===== src/rtl/biquad_seq_pkg.sv =====
// Shared types and constants for the biquad coefficient sequencer.
package biquad_seq_pkg;

  typedef enum logic [2:0] {
    ST_IDLE  = 3'd0,
    ST_FETCH = 3'd1,
    ST_WRITE = 3'd2,
    ST_UPD   = 3'd3,
    ST_DONE  = 3'd4
  } seq_state_e;

  localparam logic [6:0] UPDATE_OFS    = 7'h00;
  localparam logic [6:0] FIR_OFS       = 7'h04;
  localparam logic [6:0] POLE_OFS_BASE = 7'h10;

  localparam int OFS_W   = 7;
  localparam int DATA_W  = 18;
  localparam int ENTRY_W = OFS_W + DATA_W;

  localparam logic [DATA_W-1:0] UPDATE_DATA = 18'h00001;

endpackage


===== src/rtl/biquad_seq_list_ram.sv =====
// Command list storage: simple dual-port RAM, one write port, registered read port.
module biquad_seq_list_ram
  import biquad_seq_pkg::*;
#(
  parameter int DEPTH = 16,
  parameter int AW    = 4
) (
  input  logic               clk_i,
  input  logic               we_i,
  input  logic [AW-1:0]      wadr_i,
  input  logic [ENTRY_W-1:0] wdat_i,
  input  logic [AW-1:0]      radr_i,
  output logic [ENTRY_W-1:0] rdat_o
);

  logic [ENTRY_W-1:0] mem_q [DEPTH];

  always_ff @(posedge clk_i) begin
    if (we_i) begin
      mem_q[wadr_i] <= wdat_i;
    end
    rdat_o <= mem_q[radr_i];
  end

endmodule


===== src/rtl/biquad_coeff_sequencer.sv =====
// WISHBONE master replaying a host-written coefficient list into one biquad8 wrapper window.
// Define BIQUAD_SEQ_BROADCAST_EN to enable replaying the list to every filter with a global update.
module biquad_coeff_sequencer
  import biquad_seq_pkg::*;
#(
  parameter int NFILT     = 16,
  parameter int LISTDEPTH = 16,
  parameter int TIMEOUT   = 255
) (
  input  logic                                 wb_clk_i,
  input  logic                                 wb_rst_ni,
  input  logic                                 lst_wr_i,
  input  logic [$clog2(LISTDEPTH)-1:0]         lst_adr_i,
  input  logic [ENTRY_W-1:0]                   lst_dat_i,
  input  logic                                 start_i,
  input  logic [$clog2(LISTDEPTH):0]           count_i,
  input  logic [$clog2(NFILT)-1:0]             filt_i,
  input  logic                                 bcast_i,
  output logic                                 busy_o,
  output logic                                 done_o,
  output logic                                 err_o,
  output logic                                 m_cyc_o,
  output logic                                 m_stb_o,
  output logic                                 m_we_o,
  output logic [OFS_W+$clog2(NFILT)-1:0]       m_adr_o,
  output logic [31:0]                          m_dat_o,
  output logic [3:0]                           m_sel_o,
  input  logic                                 m_ack_i,
  input  logic                                 m_err_i,
  output logic                                 global_update_o
);

  localparam int FW = $clog2(NFILT);
  localparam int LW = $clog2(LISTDEPTH);
  localparam int CW = LW + 1;
  localparam logic [CW-1:0] MAX_COUNT = CW'(LISTDEPTH);
  localparam logic [FW-1:0] LAST_FILT = FW'(NFILT - 1);
  localparam logic [7:0]    TMO_LAST  = 8'(TIMEOUT - 1);

  seq_state_e         state_q, state_d;
  logic [CW-1:0]      idx_q, idx_d, cnt_q, cnt_d;
  logic [FW-1:0]      filt_q, filt_d;
  logic               bcast_q, bcast_d;
  logic               err_q, err_d;
  logic               cyc_q, cyc_d;
  logic [OFS_W-1:0]   ofs_q, ofs_d;
  logic [DATA_W-1:0]  dat_q, dat_d;
  logic [7:0]         tmo_q, tmo_d;
  logic [ENTRY_W-1:0] ramRdat;
  logic [CW-1:0]      idxNext;
  logic               startAccept, busAbort, busDone, bcastReq, listWe;

  assign startAccept = (state_q == ST_IDLE) && start_i;
  assign busy_o      = (state_q == ST_FETCH) || (state_q == ST_WRITE) || (state_q == ST_UPD);
  assign listWe      = lst_wr_i && !busy_o && !startAccept;

`ifdef BIQUAD_SEQ_BROADCAST_EN
  assign bcastReq        = bcast_i;
  assign global_update_o = (state_q == ST_UPD) && bcast_q;
`else
  logic unusedBcast;
  assign unusedBcast     = bcast_i;
  assign bcastReq        = 1'b0;
  assign global_update_o = 1'b0;
`endif

  biquad_seq_list_ram #(
    .DEPTH (LISTDEPTH),
    .AW    (LW)
  ) u_list (
    .clk_i  (wb_clk_i),
    .we_i   (listWe),
    .wadr_i (lst_adr_i),
    .wdat_i (lst_dat_i),
    .radr_i (idx_q[LW-1:0]),
    .rdat_o (ramRdat)
  );

  // An error response wins over a simultaneous ack.
  assign busAbort = cyc_q && (m_err_i || (!m_ack_i && (tmo_q == TMO_LAST)));
  assign busDone  = cyc_q && m_ack_i && !m_err_i;
  assign idxNext  = idx_q + CW'(1);

  always_ff @(posedge wb_clk_i or negedge wb_rst_ni) begin
    if (!wb_rst_ni) begin
      state_q <= ST_IDLE;
      idx_q   <= '0;
      cnt_q   <= '0;
      filt_q  <= '0;
      bcast_q <= 1'b0;
      err_q   <= 1'b0;
      cyc_q   <= 1'b0;
      ofs_q   <= '0;
      dat_q   <= '0;
      tmo_q   <= '0;
    end else begin
      state_q <= state_d;
      idx_q   <= idx_d;
      cnt_q   <= cnt_d;
      filt_q  <= filt_d;
      bcast_q <= bcast_d;
      err_q   <= err_d;
      cyc_q   <= cyc_d;
      ofs_q   <= ofs_d;
      dat_q   <= dat_d;
      tmo_q   <= tmo_d;
    end
  end

  always_comb begin
    state_d = state_q;
    idx_d   = idx_q;
    cnt_d   = cnt_q;
    filt_d  = filt_q;
    bcast_d = bcast_q;
    err_d   = err_q;
    cyc_d   = cyc_q;
    ofs_d   = ofs_q;
    dat_d   = dat_q;
    tmo_d   = tmo_q;
    unique case (state_q)
      ST_IDLE: begin
        if (start_i) begin
          cnt_d   = (count_i > MAX_COUNT) ? MAX_COUNT : count_i;
          filt_d  = bcastReq ? '0 : filt_i;
          bcast_d = bcastReq;
          err_d   = 1'b0;
          idx_d   = '0;
          state_d = (count_i != '0) ? ST_FETCH : ST_UPD;
        end
      end
      ST_FETCH: state_d = ST_WRITE;
      ST_WRITE: begin
        // First WRITE cycle captures the RAM word; strobes rise on the next one.
        if (!cyc_q) begin
          cyc_d = 1'b1;
          tmo_d = '0;
          ofs_d = ramRdat[ENTRY_W-1 -: OFS_W];
          dat_d = ramRdat[DATA_W-1:0];
        end else if (busAbort) begin
          cyc_d   = 1'b0;
          err_d   = 1'b1;
          state_d = ST_DONE;
        end else if (busDone) begin
          cyc_d = 1'b0;
          idx_d = idxNext;
          if (idxNext < cnt_q) begin
            state_d = ST_FETCH;
          end else if (bcast_q && (filt_q != LAST_FILT)) begin
            filt_d  = filt_q + FW'(1);
            idx_d   = '0;
            state_d = ST_FETCH;
          end else begin
            state_d = ST_UPD;
          end
        end else begin
          tmo_d = tmo_q + 8'd1;
        end
      end
      ST_UPD: begin
        if (bcast_q) begin
          state_d = ST_DONE;
        end else if (!cyc_q) begin
          cyc_d = 1'b1;
          tmo_d = '0;
          ofs_d = UPDATE_OFS;
          dat_d = UPDATE_DATA;
        end else if (busAbort) begin
          cyc_d   = 1'b0;
          err_d   = 1'b1;
          state_d = ST_DONE;
        end else if (busDone) begin
          cyc_d   = 1'b0;
          state_d = ST_DONE;
        end else begin
          tmo_d = tmo_q + 8'd1;
        end
      end
      ST_DONE: state_d = ST_IDLE;
      default: state_d = ST_IDLE;
    endcase
  end

  assign done_o  = (state_q == ST_DONE);
  assign err_o   = err_q;
  assign m_cyc_o = cyc_q;
  assign m_stb_o = cyc_q;
  assign m_we_o  = cyc_q;
  assign m_adr_o = {filt_q, ofs_q & 7'h7C};
  assign m_dat_o = {{(32-DATA_W){1'b0}}, dat_q};
  assign m_sel_o = 4'hF;

endmodule


===== config.mk =====
export PLATFORM = ihp-sg13g2
export DESIGN_NAME = biquad_coeff_sequencer
export DESIGN_NICKNAME = d
export VERILOG_FILES = /design/src/rtl/biquad_seq_pkg.sv /design/src/rtl/biquad_seq_list_ram.sv /design/src/rtl/biquad_coeff_sequencer.sv
export SDC_FILE = /design/constraint.sdc
export NUM_CORES = 1
export LEC_CHECK = 0
export ABC_AREA = 1
export ABC_CLOCK_PERIOD_IN_PS = 1900
export BUFFER_PORTS_ARGS = -buffer_cell sg13g2_buf_4
export CAP_MARGIN = 20
export CORE_ASPECT_RATIO = 1.4
export CORE_MARGIN = 20
export CORE_UTILIZATION = 49
export DETAILED_ROUTE_END_ITERATION = 8
export GPL_TIMING_DRIVEN = 0
export HOLD_SLACK_MARGIN = 0.15
export PLACE_DENSITY = 0.77
export SYNTH_ARGS = -nofsm -noshare
export SYNTH_HDL_FRONTEND = slang
export SYNTH_SLANG_ARGS = --single-unit

===== constraint.sdc =====
create_clock -name wb_clk_i -period 1.9 [get_ports wb_clk_i]
set_clock_uncertainty 0.05 [all_clocks]
set_input_delay 0 -clock wb_clk_i [delete_from_list [all_inputs] [get_ports wb_clk_i]]
set_output_delay 0 -clock wb_clk_i [all_outputs]
set_load 0.01 [all_outputs]

==> results.tsv, run 1 <==
metric	value	unit
status	completed	
clock tree sinks	441	
DP HPWL	89600	um
Rows	88	
CTS tree	built	
Die ar.	107000	um2
Period minus WS final	1.88	ns
GRT Total Usage	13.8	%
proportion of power drawn by the clock network	21.4	%
share of layout cells above drive strength 1	23.7	%
actual slew at the worst max-slew pin	0.399	ns
Layout area overhead	24.7	%
Port-buffer cells	72	
switching power	9590	uW
WL per Instance	38.3	um
DRT Pass-1 Iters	5	
gpl congestion	0.551	
Max Buffers Root-to-Sink	3	
biggest cell delay along the critical path	0.26	ns
most used cell, CP	buf_4	
Vias	19700	
total congestion overflow	0	
drt via density	6.57	
endpoint class of the critical path	flip-flop	
critical path peak fanout	8	
Placed Cells	2872	
CTS buffer count	65	
Core Area	80300	um2
Finished Core Util	62.4	%
max-fanout violation count	0	
Synth top area share	53.8	%
Hold Slack	0.233	ns
Die Y	379	um
class of the worst hold path	reg -> reg	
Slew headroom	84.1	%
RSZ-0062 raised after global routing	true	
CTS Root Cell	buf_16	
Main synth FF type	dfrbpq_1	
part of the cycle the worst path needs	99.1	%
Worst EP arrival	1.91	ns
flops & latches, synth	441	
total power	36400	uW
H-Tree Level Count	3	
Die X	282	um
fmax	531	MHz
DRC violations left	0	
final setup vio count	0	
Syn. warnings	1	
register area share after synthesis	53.8	%
total negative slack	0	ns
Crit-path slowest cell	o21ai_1	
total wire length	115000	um
PwrDens	726	nW/um2
Buf/Inv on CP	6	
crit path cell chain	buf_4 > nand2_1 > inv_1 > buf_4 > buf_4 > buf_2 > buf_4 > a22oi_1 > a21oi_1 > a21oi_1 > o21ai_1	
Comb pwr share	24.8	%
area of the mapped netlist	40200	um2
cell taking the most area after synthesis	dfrbpq_1	
# Taps	0	
most common cell in the synthesized netlist	o21ai_1	
Cell Int Power	26800	uW
CP startpoint kind	flip-flop	
largest net degree at the start of global routing	9	
Pleak	2.29	uW
Starting Density	50.0	%
initial antenna violation count	0	
Reg power frac	53.7	%
global-route wire length before repair	160000	um
switch share	26.4	%
Yosys cell types	32	
Worst VDD drop	20500	uV
Synth top cells by count	o21ai_1, dfrbpq_1, nand2_2	
Max-Cap Viols	0	
kind of critical path	reg -> reg	
Final Hold Viols	0	
delay-heaviest family, CP	buffers and inverters	
top area cells in the synthesized netlist	dfrbpq_1, o21ai_1, nand2_2	
fin cells	3000	
Ports	99	
vias in the first global route	18400	
layout net count	3044	
Avg Cell Area, Syn	18.2	um2
Gate Count Post-Synth	2206	
Worst-path clk slew	0.02	ns
initial DRC count	1963	
Worst-Skew Late Latency	0.29	ns
Routed Antenna Nets	0	
Final Slew Violations	0	
worst path required time	1.93	ns
## flip-flops by register name (all words and copies together) (netlist names), 3 cells and up
register and cells:
filt_q 4, ofs_q 5, state_q 3, u_list.rdat_o 23
cnt_q 5, tmo_q 8, u_list.mem_q 368, dat_q 18
idx_q 5
## final cells by class
type                    instances  area [um2]
plain buffers                 209        4420
tie cells                     412        2990
clock buffers                  66        2990
multi-input cells            1472       13700
repair buffers                316        3860
flip-flops and latches        441       21600
inverters                      82         481
fillers                      3895       30200
diodes                          1        5.44
clock inverters                 1        5.44
## layer usage
layer | wire [um] | vias up | GRT usage [%]
Metal5 | 232 | - | 0
Metal4 | 19100 | 50 | 4.84
Metal3 | 42300 | 1416 | 17.9
Metal2 | 53300 | 9355 | 34.9
Metal1 | - | 8892 | -
## final timing paths
kind / from / end / slack [ns] / depth (start not counted)
min in group asynchronous: wb_rst_ni / tmo_q[6] / 0.45 / 3
worst max register to register: idx_q[1] / u_list.rdat_o[21] / 0.02 / 11
max in group asynchronous: wb_rst_ni / idx_q[2] / 0.77 / 5
worst min-delay path: u_list.rdat_o[6] / dat_q[6] / 0.23 / 2
worst max-delay path: idx_q[1] / u_list.rdat_o[21] / 0.02 / 11
worst min register to register: u_list.rdat_o[6] / dat_q[6] / 0.23 / 2
## timing repair
| action | 4_1_cts | 5_1_grt |
|---|---|---|
| endpoints found under the hold margin | 221 | 0 |
| setup buffers | 0 | 4 |
| resized for setup | 100 | 98 |
| pin swaps | 7 | 16 |
| hold buffers | 56 | 0 |
| endpoints found under the setup margin | 331 | 312 |
## cell usage in the layout, fill, tap and decap left out, types with 2 or more instances in the layout
master / instances
dlygate4sd3_1: 56
buf_4: 120
a221oi_1: 17
nand2_2: 294
nand3_1: 181
and2_1: 2
nor2_2: 7
buf_1: 136
nor2_1: 54
inv_2: 3
a21oi_2: 2
a21o_1: 2
nand2_1: 182
nor3_1: 8
dfrbpq_1: 441
nand2b_1: 141
a22oi_1: 41
nand3b_1: 2
tiehi: 395
mux2_1: 4
buf_8: 24
nor2b_2: 2
nor2b_1: 3
buf_16: 131
o21ai_1: 459
xnor2_1: 4
inv_1: 79
buf_2: 124
a21oi_1: 64
tielo: 17
## through the flow
stage | worst slack [ns] | cell area, um2
6_report | 0.0171 | 50100
5_1_grt | -0.0258 | 50100
4_1_cts | -0.126 | 49700
3_5_place_dp | -0.577 | 45600
3_3_place_gp | -0.0670 | 44200
2_1_floorplan | 0.615 | 43200
## worst min-delay path, delay by kind of cell (launching register included)
kind | cells | cell delay [ns]
AOI/OAI and AO/OA | 1 | 0.04
DFF | 1 | 0.17
and+or+nand+nor | 1 | 0.04
## logic make-up (layout without fill, tap and decap cells)
kind of cell	after synthesis	after routing	share of synthesized area [%]
compound gates	585	585	13.6
flops	441	441	53.8
mux	4	4	0.181
buf+inv	291	674	12.1
other cells	2	413	0.0361
xor+xnor	4	4	0.144
simple gates	879	879	20.2
## power groups by stage
| stage | sequential, uW | combinational (uW) | clock [uW] |
|---|---|---|---|
| final | 19500 | 9030 | 7800 |
| after global routing | 19700 | 9750 | 8070 |
| after CTS | 19500 | 8720 | 7760 |
| after detailed placement | 19500 | 8380 | 0 |
| after global placement | 19400 | 7790 | 0 |
| after floorplan | 19200 | 4940 | 0 |
Power figures use the tool's default switching activity.
==> run 2, diff against run 1 <==
--- a/config.mk
+++ b/config.mk
@@ -9,13 +9,15 @@
 export ABC_CLOCK_PERIOD_IN_PS = 1900
 export BUFFER_PORTS_ARGS = -buffer_cell sg13g2_buf_4
 export CAP_MARGIN = 20
+export CELL_PAD_IN_SITES_DETAIL_PLACEMENT = 1
+export CELL_PAD_IN_SITES_GLOBAL_PLACEMENT = 1
 export CORE_ASPECT_RATIO = 1.4
 export CORE_MARGIN = 20
 export CORE_UTILIZATION = 49
 export DETAILED_ROUTE_END_ITERATION = 8
 export GPL_TIMING_DRIVEN = 0
 export HOLD_SLACK_MARGIN = 0.15
-export PLACE_DENSITY = 0.77
+export PLACE_DENSITY = 0.89
 export SYNTH_ARGS = -nofsm -noshare
 export SYNTH_HDL_FRONTEND = slang
 export SYNTH_SLANG_ARGS = --single-unit
==> run 2 against run 1 <==
Against the previous run:
- sequential share of layout area fell by 0.35 points
- largest power group unchanged
- combinational power rose by 7.1%
- the run now ends with negative setup slack unresolved
- hold slack improved by 0.0028 ns
- die area did not move
- maximum frequency fell by 3.4%
- largest cell class unchanged
- core utilization rose by 0.52 points
==> results.tsv, run 2 (same netlist as run 1, synthesis figures left out) <==
metric	value	unit
Die Y	379	um
layout net count	3045	
register area	21600	um2
share of layout cells above drive strength 1	24.0	%
Reg power frac	52.8	%
Pleak	1.94	uW
CP startpoint	idx_q[0]	
H-Tree Level Count	3	
Layout area overhead	25.7	%
grt Metal3 use	19.7	%
total wire length	135000	um
RSZ-0062 raised after global routing	true	
max-fanout violation count	0	
Worst VDD drop	35000	uV
Final Slew Violations	0	
clock tree sinks	441	
r2r startpoint	idx_q[0]	
gpl congestion	0.555	
Worst-Skew Late Latency	0.30	ns
global route hottest layer	Metal2	
Metal2 Usage GRT	41.2	%
Port-buffer cells	72	
actual slew at the worst max-slew pin	0.454	ns
Die X	282	um
largest net degree at the start of global routing	9	
Metal4 usage	5.34	%
largest registers	u_list.mem_q x368, u_list.rdat_o x23, dat_q x18	
Ports	99	
CTS tree	built	
proportion of power drawn by the clock network	21.3	%
worst path required time	1.98	ns
endpoint class of the critical path	flip-flop	
drt via density	6.93	
vias in the first global route	19700	
Starting Density	50.0	%
reg-to-reg slack, setup	-0.05	ns
WL per Instance	44.9	um
most frequent cells in the layout	o21ai_1, dfrbpq_1, tiehi, nand2_2, nand2_1	
# Taps	0	
CP startpoint kind	flip-flop	
total congestion overflow	0	
Routed Antenna Nets	0	
part of the cycle the worst path needs	103	%
PwrDens	739	nW/um2
filler cell count	4964	
DRT Pass-1 Iters	5	
kind of critical path	reg -> reg	
class of the worst hold path	in -> async	
commonest non-fill, non-tap cell in the layout	o21ai_1	
Finished Core Util	62.9	%
critical path peak fanout	8	
DP HPWL	96800	um
final setup vio count	4	
fmax	513	MHz
GRT Total Usage	15.8	%
initial DRC count	2131	
Slew headroom	81.9	%
DP Area	45600	um2
global-route wire length before repair	182000	um
status	finished, violations left	
setup ws final	-0.0487	ns
Cell Int Power	26900	uW
Die ar.	107000	um2
CTS buffer count	65	
Period minus WS final	1.95	ns
Max-Cap Viols	0	
DRC violations left	0	
failing checks	negative setup slack	
Design Area, Final	50500	um2
Worst EP arrival	2.02	ns
Comb pwr share	25.9	%
Worst-path clk slew	0.03	ns
switch share	28.1	%
Rows	88	
initial antenna violation count	0	
switching power	10500	uW
CTS Root Cell	buf_16	
Vias	20800	
Core Area	80300	um2
multi-input logic area	13800	um2
Final Hold Viols	0	
max FFs per register	368	
Max Buffers Root-to-Sink	3	
Top reg by flops	u_list.mem_q	
run 2: worst paths after layout:
check	to	cells past startpoint
max in group asynchronous	cnt_q[4]	5
hold reg to reg	u_list.mem_q[5][20]	2
setup reg to reg	u_list.rdat_o[16]	11
hold / removal	filt_q[3]	2
min in group wb_clk_i	u_list.mem_q[5][20]	2
setup / recovery	u_list.rdat_o[16]	11
run 2: repair_timing:
action	4_1_cts	5_1_grt
pin swaps	13	31
resized for setup	137	128
setup buffers	2	4
endpoints found under the setup margin	332	329
hold buffers	55	0
endpoints found under the hold margin	219	0
run 2: metal layers:
metal | up-vias | wire (um)
Metal4 | 51 | 21100
Metal3 | 1530 | 47200
Metal2 | 10300 | 66200
Metal5 | - | 267
Metal1 | 8902 | -
run 2: cell type report:
class	count	share of cell area (%)
tie	412	5.92
inverter	82	0.952
sequential	441	42.8
clock buffer	66	5.93
multi-input combinational	1472	27.2
clock inverter	1	0.0108
timing repair buffer	317	8.44
buffer	209	8.77
antenna	1	0.0108
run 2: metrics by stage:
stage	setup TNS [ns]	std cells	power, uW	hold slack, ns	setup slack (ns)
floorplan	0	2616	24100	0.0470	0.615
global placement	-0.0346	2688	27300	0.150	-0.0346
detailed placement	-66.09	2872	28100	0.143	-0.526
CTS	0	2996	36400	0.192	0.000563
global route	-0.393	3000	38400	0.202	-0.0808
finish	-0.107	3001	37400	0.235	-0.0487
run 2: worst max-delay path, stage by stage, from the launching register on:
cell and delay, ns:
dfrbpq_1 0.19, buf_2 0.11, buf_8 0.10, buf_2 0.11, buf_2 0.20, buf_2 0.20
buf_2 0.19, nand2b_1 0.11, nand3_1 0.12, nand3_1 0.12, nand3_1 0.08, nand2_1 0.18
run 2: power groups by stage:
stage / Clock (uW) / Combinational, uW / Sequential (uW)
final: 7950 / 9670 / 19700
after global routing: 8180 / 10400 / 19900
after CTS: 7790 / 9060 / 19600
after detailed placement: 0 / 8530 / 19600
after global placement: 0 / 7820 / 19400
after floorplan: 0 / 4940 / 19200
==> run 3, diff against run 2 <==
--- a/config.mk
+++ b/config.mk
@@ -6,18 +6,17 @@
 export NUM_CORES = 1
 export LEC_CHECK = 0
 export ABC_AREA = 1
-export ABC_CLOCK_PERIOD_IN_PS = 1900
+export ABC_CLOCK_PERIOD_IN_PS = 2200
 export BUFFER_PORTS_ARGS = -buffer_cell sg13g2_buf_4
 export CAP_MARGIN = 20
 export CELL_PAD_IN_SITES_DETAIL_PLACEMENT = 1
 export CELL_PAD_IN_SITES_GLOBAL_PLACEMENT = 1
 export CORE_ASPECT_RATIO = 1.4
 export CORE_MARGIN = 20
-export CORE_UTILIZATION = 49
+export CORE_UTILIZATION = 50
 export DETAILED_ROUTE_END_ITERATION = 8
-export GPL_TIMING_DRIVEN = 0
 export HOLD_SLACK_MARGIN = 0.15
-export PLACE_DENSITY = 0.89
+export PLACE_DENSITY = 0.9
 export SYNTH_ARGS = -nofsm -noshare
 export SYNTH_HDL_FRONTEND = slang
 export SYNTH_SLANG_ARGS = --single-unit
==> constraint.sdc (replaced) <==
create_clock -name wb_clk_i -period 2.2 [get_ports wb_clk_i]
set_clock_uncertainty 0.05 [all_clocks]
set_input_delay 0 -clock wb_clk_i [delete_from_list [all_inputs] [get_ports wb_clk_i]]
set_output_delay 0 -clock wb_clk_i [all_outputs]
set_load 0.01 [all_outputs]
==> run 3 against run 2 <==
Against the previous run:
- the flow now finishes without violations
- die area is 1.8% lower
- global-route usage fell by 2.1 points
- clock power is 13% lower
- cell count decreased by 3.5%
- critical path type unchanged
- largest cell class unchanged
==> results.tsv, run 3 (same netlist as run 1, synthesis figures left out) <==
metric	value	unit
Worst EP arrival	2.17	ns
delay-heaviest family, CP	simple AND/OR/NAND/NOR gates	
CTS tree	built	
PwrDens	670	nW/um2
Rows	88	
actual slew at the worst max-slew pin	0.309	ns
switch share	26.6	%
Pleak	2.07	uW
# Taps	0	
Die ar.	105000	um2
class of the worst hold path	in -> reg	
Max-Cap Viols	0	
Die X	280	um
Inserted Diodes	0	
commonest non-fill, non-tap cell in the layout	o21ai_1	
Crit-path slowest cell	dlygate4sd3_1	
CP startpoint kind	flip-flop	
total wire length	112000	um
layout net count	2941	
Comb pwr share	21.9	%
switching power	8230	uW
total congestion overflow	0	
max FFs per register	368	
Top reg by flops	u_list.mem_q	
clock tree sinks	441	
DRC violations left	0	
WL per Instance	38.7	um
final setup vio count	0	
most used cell, CP	nand2_2	
filler cell count	5127	
vias in the first global route	19500	
critical path peak fanout	8	
drt via density	6.84	
CP startpoint	state_q[0]	
worst path required time	2.32	ns
share of layout cells above drive strength 1	17.2	%
largest registers	u_list.mem_q x368, u_list.rdat_o x23, dat_q x18	
Routed Antenna Nets	0	
Worst VDD drop	21600	uV
Worst-path clk slew	0.03	ns
Starting Density	50.5	%
proportion of power drawn by the clock network	22.5	%
H-Tree Level Count	3	
endpoint class of the critical path	flip-flop	
most frequent cells in the layout	o21ai_1, dfrbpq_1, tiehi, nand2_2, buf_1	
Period minus WS final	2.05	ns
hold path start	lst_dat_i[20]	
largest net degree at the start of global routing	9	
CTS Root Cell	buf_16	
DRT Pass-1 Iters	6	
max-fanout violation count	0	
Die Y	375	um
Metal2 Usage GRT	37.2	%
r2r startpoint	state_q[0]	
Core Area	79500	um2
initial DRC count	1858	
Buf/Inv on CP	3	
kind of critical path	reg -> reg	
Worst-Skew Late Latency	0.30	ns
Ports	99	
Reg power frac	55.6	%
Layout area overhead	14.7	%
gpl congestion	0.466	
CTS buffer count	65	
DP HPWL	67700	um
Final Hold Viols	0	
Metal4 usage	2.78	%
crit path cell chain	inv_16 > nand3_1 > nor2_2 > nor3_2 > nand2_2 > nor2_2 > nand2_2 > buf_1 > nand2_2 > o21ai_1 > dlygate4sd3_1	
grt Metal3 use	17.0	%
Max Buffers Root-to-Sink	3	
Port-buffer cells	74	
Cell Int Power	22700	uW
global route hottest layer	Metal2	
initial antenna violation count	0	
RSZ-0062 raised after global routing	false	
GRT Total Usage	13.7	%
part of the cycle the worst path needs	93.2	%
Finished Core Util	58.0	%
Vias	19800	
status	completed	
biggest cell delay along the critical path	0.41	ns
Slew headroom	87.7	%
total negative slack	0	ns
Final Slew Violations	0	
global-route wire length before repair	163000	um
fmax	488	MHz
==> run 3: changes by cell type in the layout (fill, tap and decap cells not counted), sizes merged <==
cell / change
buf: -104
antennanp: -1
dlygate4sd3: +1
dlygate4sd2: -1
==> run 3: per-stage QoR <==
| step | hold slack [ns] | setup slack, ns | instance area (um2) | power, uW | cells |
|---|---|---|---|---|---|
| after floorplan | 0.0470 | 0.915 | 43200 | 20800 | 2616 |
| after detailed placement | 0.148 | 0.283 | 42200 | 22900 | 2771 |
| after CTS | 0.193 | 0.0753 | 46100 | 30000 | 2894 |
| final | 0.191 | 0.151 | 46100 | 30900 | 2896 |
| after global routing | 0.199 | 0.0258 | 46100 | 31900 | 2896 |
| after global placement | 0.150 | 0.392 | 42200 | 22300 | 2771 |
==> run 3: worst paths after layout <==
check,end,slack [ns],depth (start not counted)
max,u_list.mem_q[10][7],0.15,11
max in group asynchronous,tmo_q[5],1.01,5
min,u_list.mem_q[9][20],0.19,4
min reg2reg,dat_q[2],0.23,2
min in group asynchronous,filt_q[3],0.30,2
max reg2reg,u_list.mem_q[10][7],0.15,11
==> run 3: layout make-up <==
type | instances | area (um2) | share of cell area, %
Sequential cell | 441 | 21600 | 46.9
Clock buffer | 66 | 2990 | 6.50
Inverter | 82 | 481 | 1.04
Clock inverter | 1 | 5.44 | 0.0118
Tie cell | 412 | 2990 | 6.49
Multi-Input combinational cell | 1472 | 13700 | 29.8
Timing Repair Buffer | 422 | 4290 | 9.32
==> run 3: repair_timing <==
action / 4_1_cts / 5_1_grt
resized for setup: 0 / 1
endpoints found under the hold margin: 254 / 0
endpoints found under the setup margin: 0 / 7
hold buffers: 56 / 0
setup buffers: 0 / 3
==> run 3: worst min-delay path, cell delays in order <==
cell     delay [ns]
buf_4          0.06
inv_1          0.11
buf_1          0.22
o21ai_1        0.10
==> run 3: power by group through the flow <==
stage	logic, uW	registers, uW	clock network (uW)
3_3_place_gp	5500	16800	0
4_1_cts	6310	17000	6730
3_5_place_dp	5910	17000	0
6_report	6770	17200	6940
5_1_grt	7350	17400	7180
2_1_floorplan	4270	16600	0
==> run 3: per-layer routing <==
metal,up-vias,wire (um)
Metal1,8675,-
Metal2,9795,60100
Metal3,1320,39500
Metal4,23,12200
Metal5,-,216
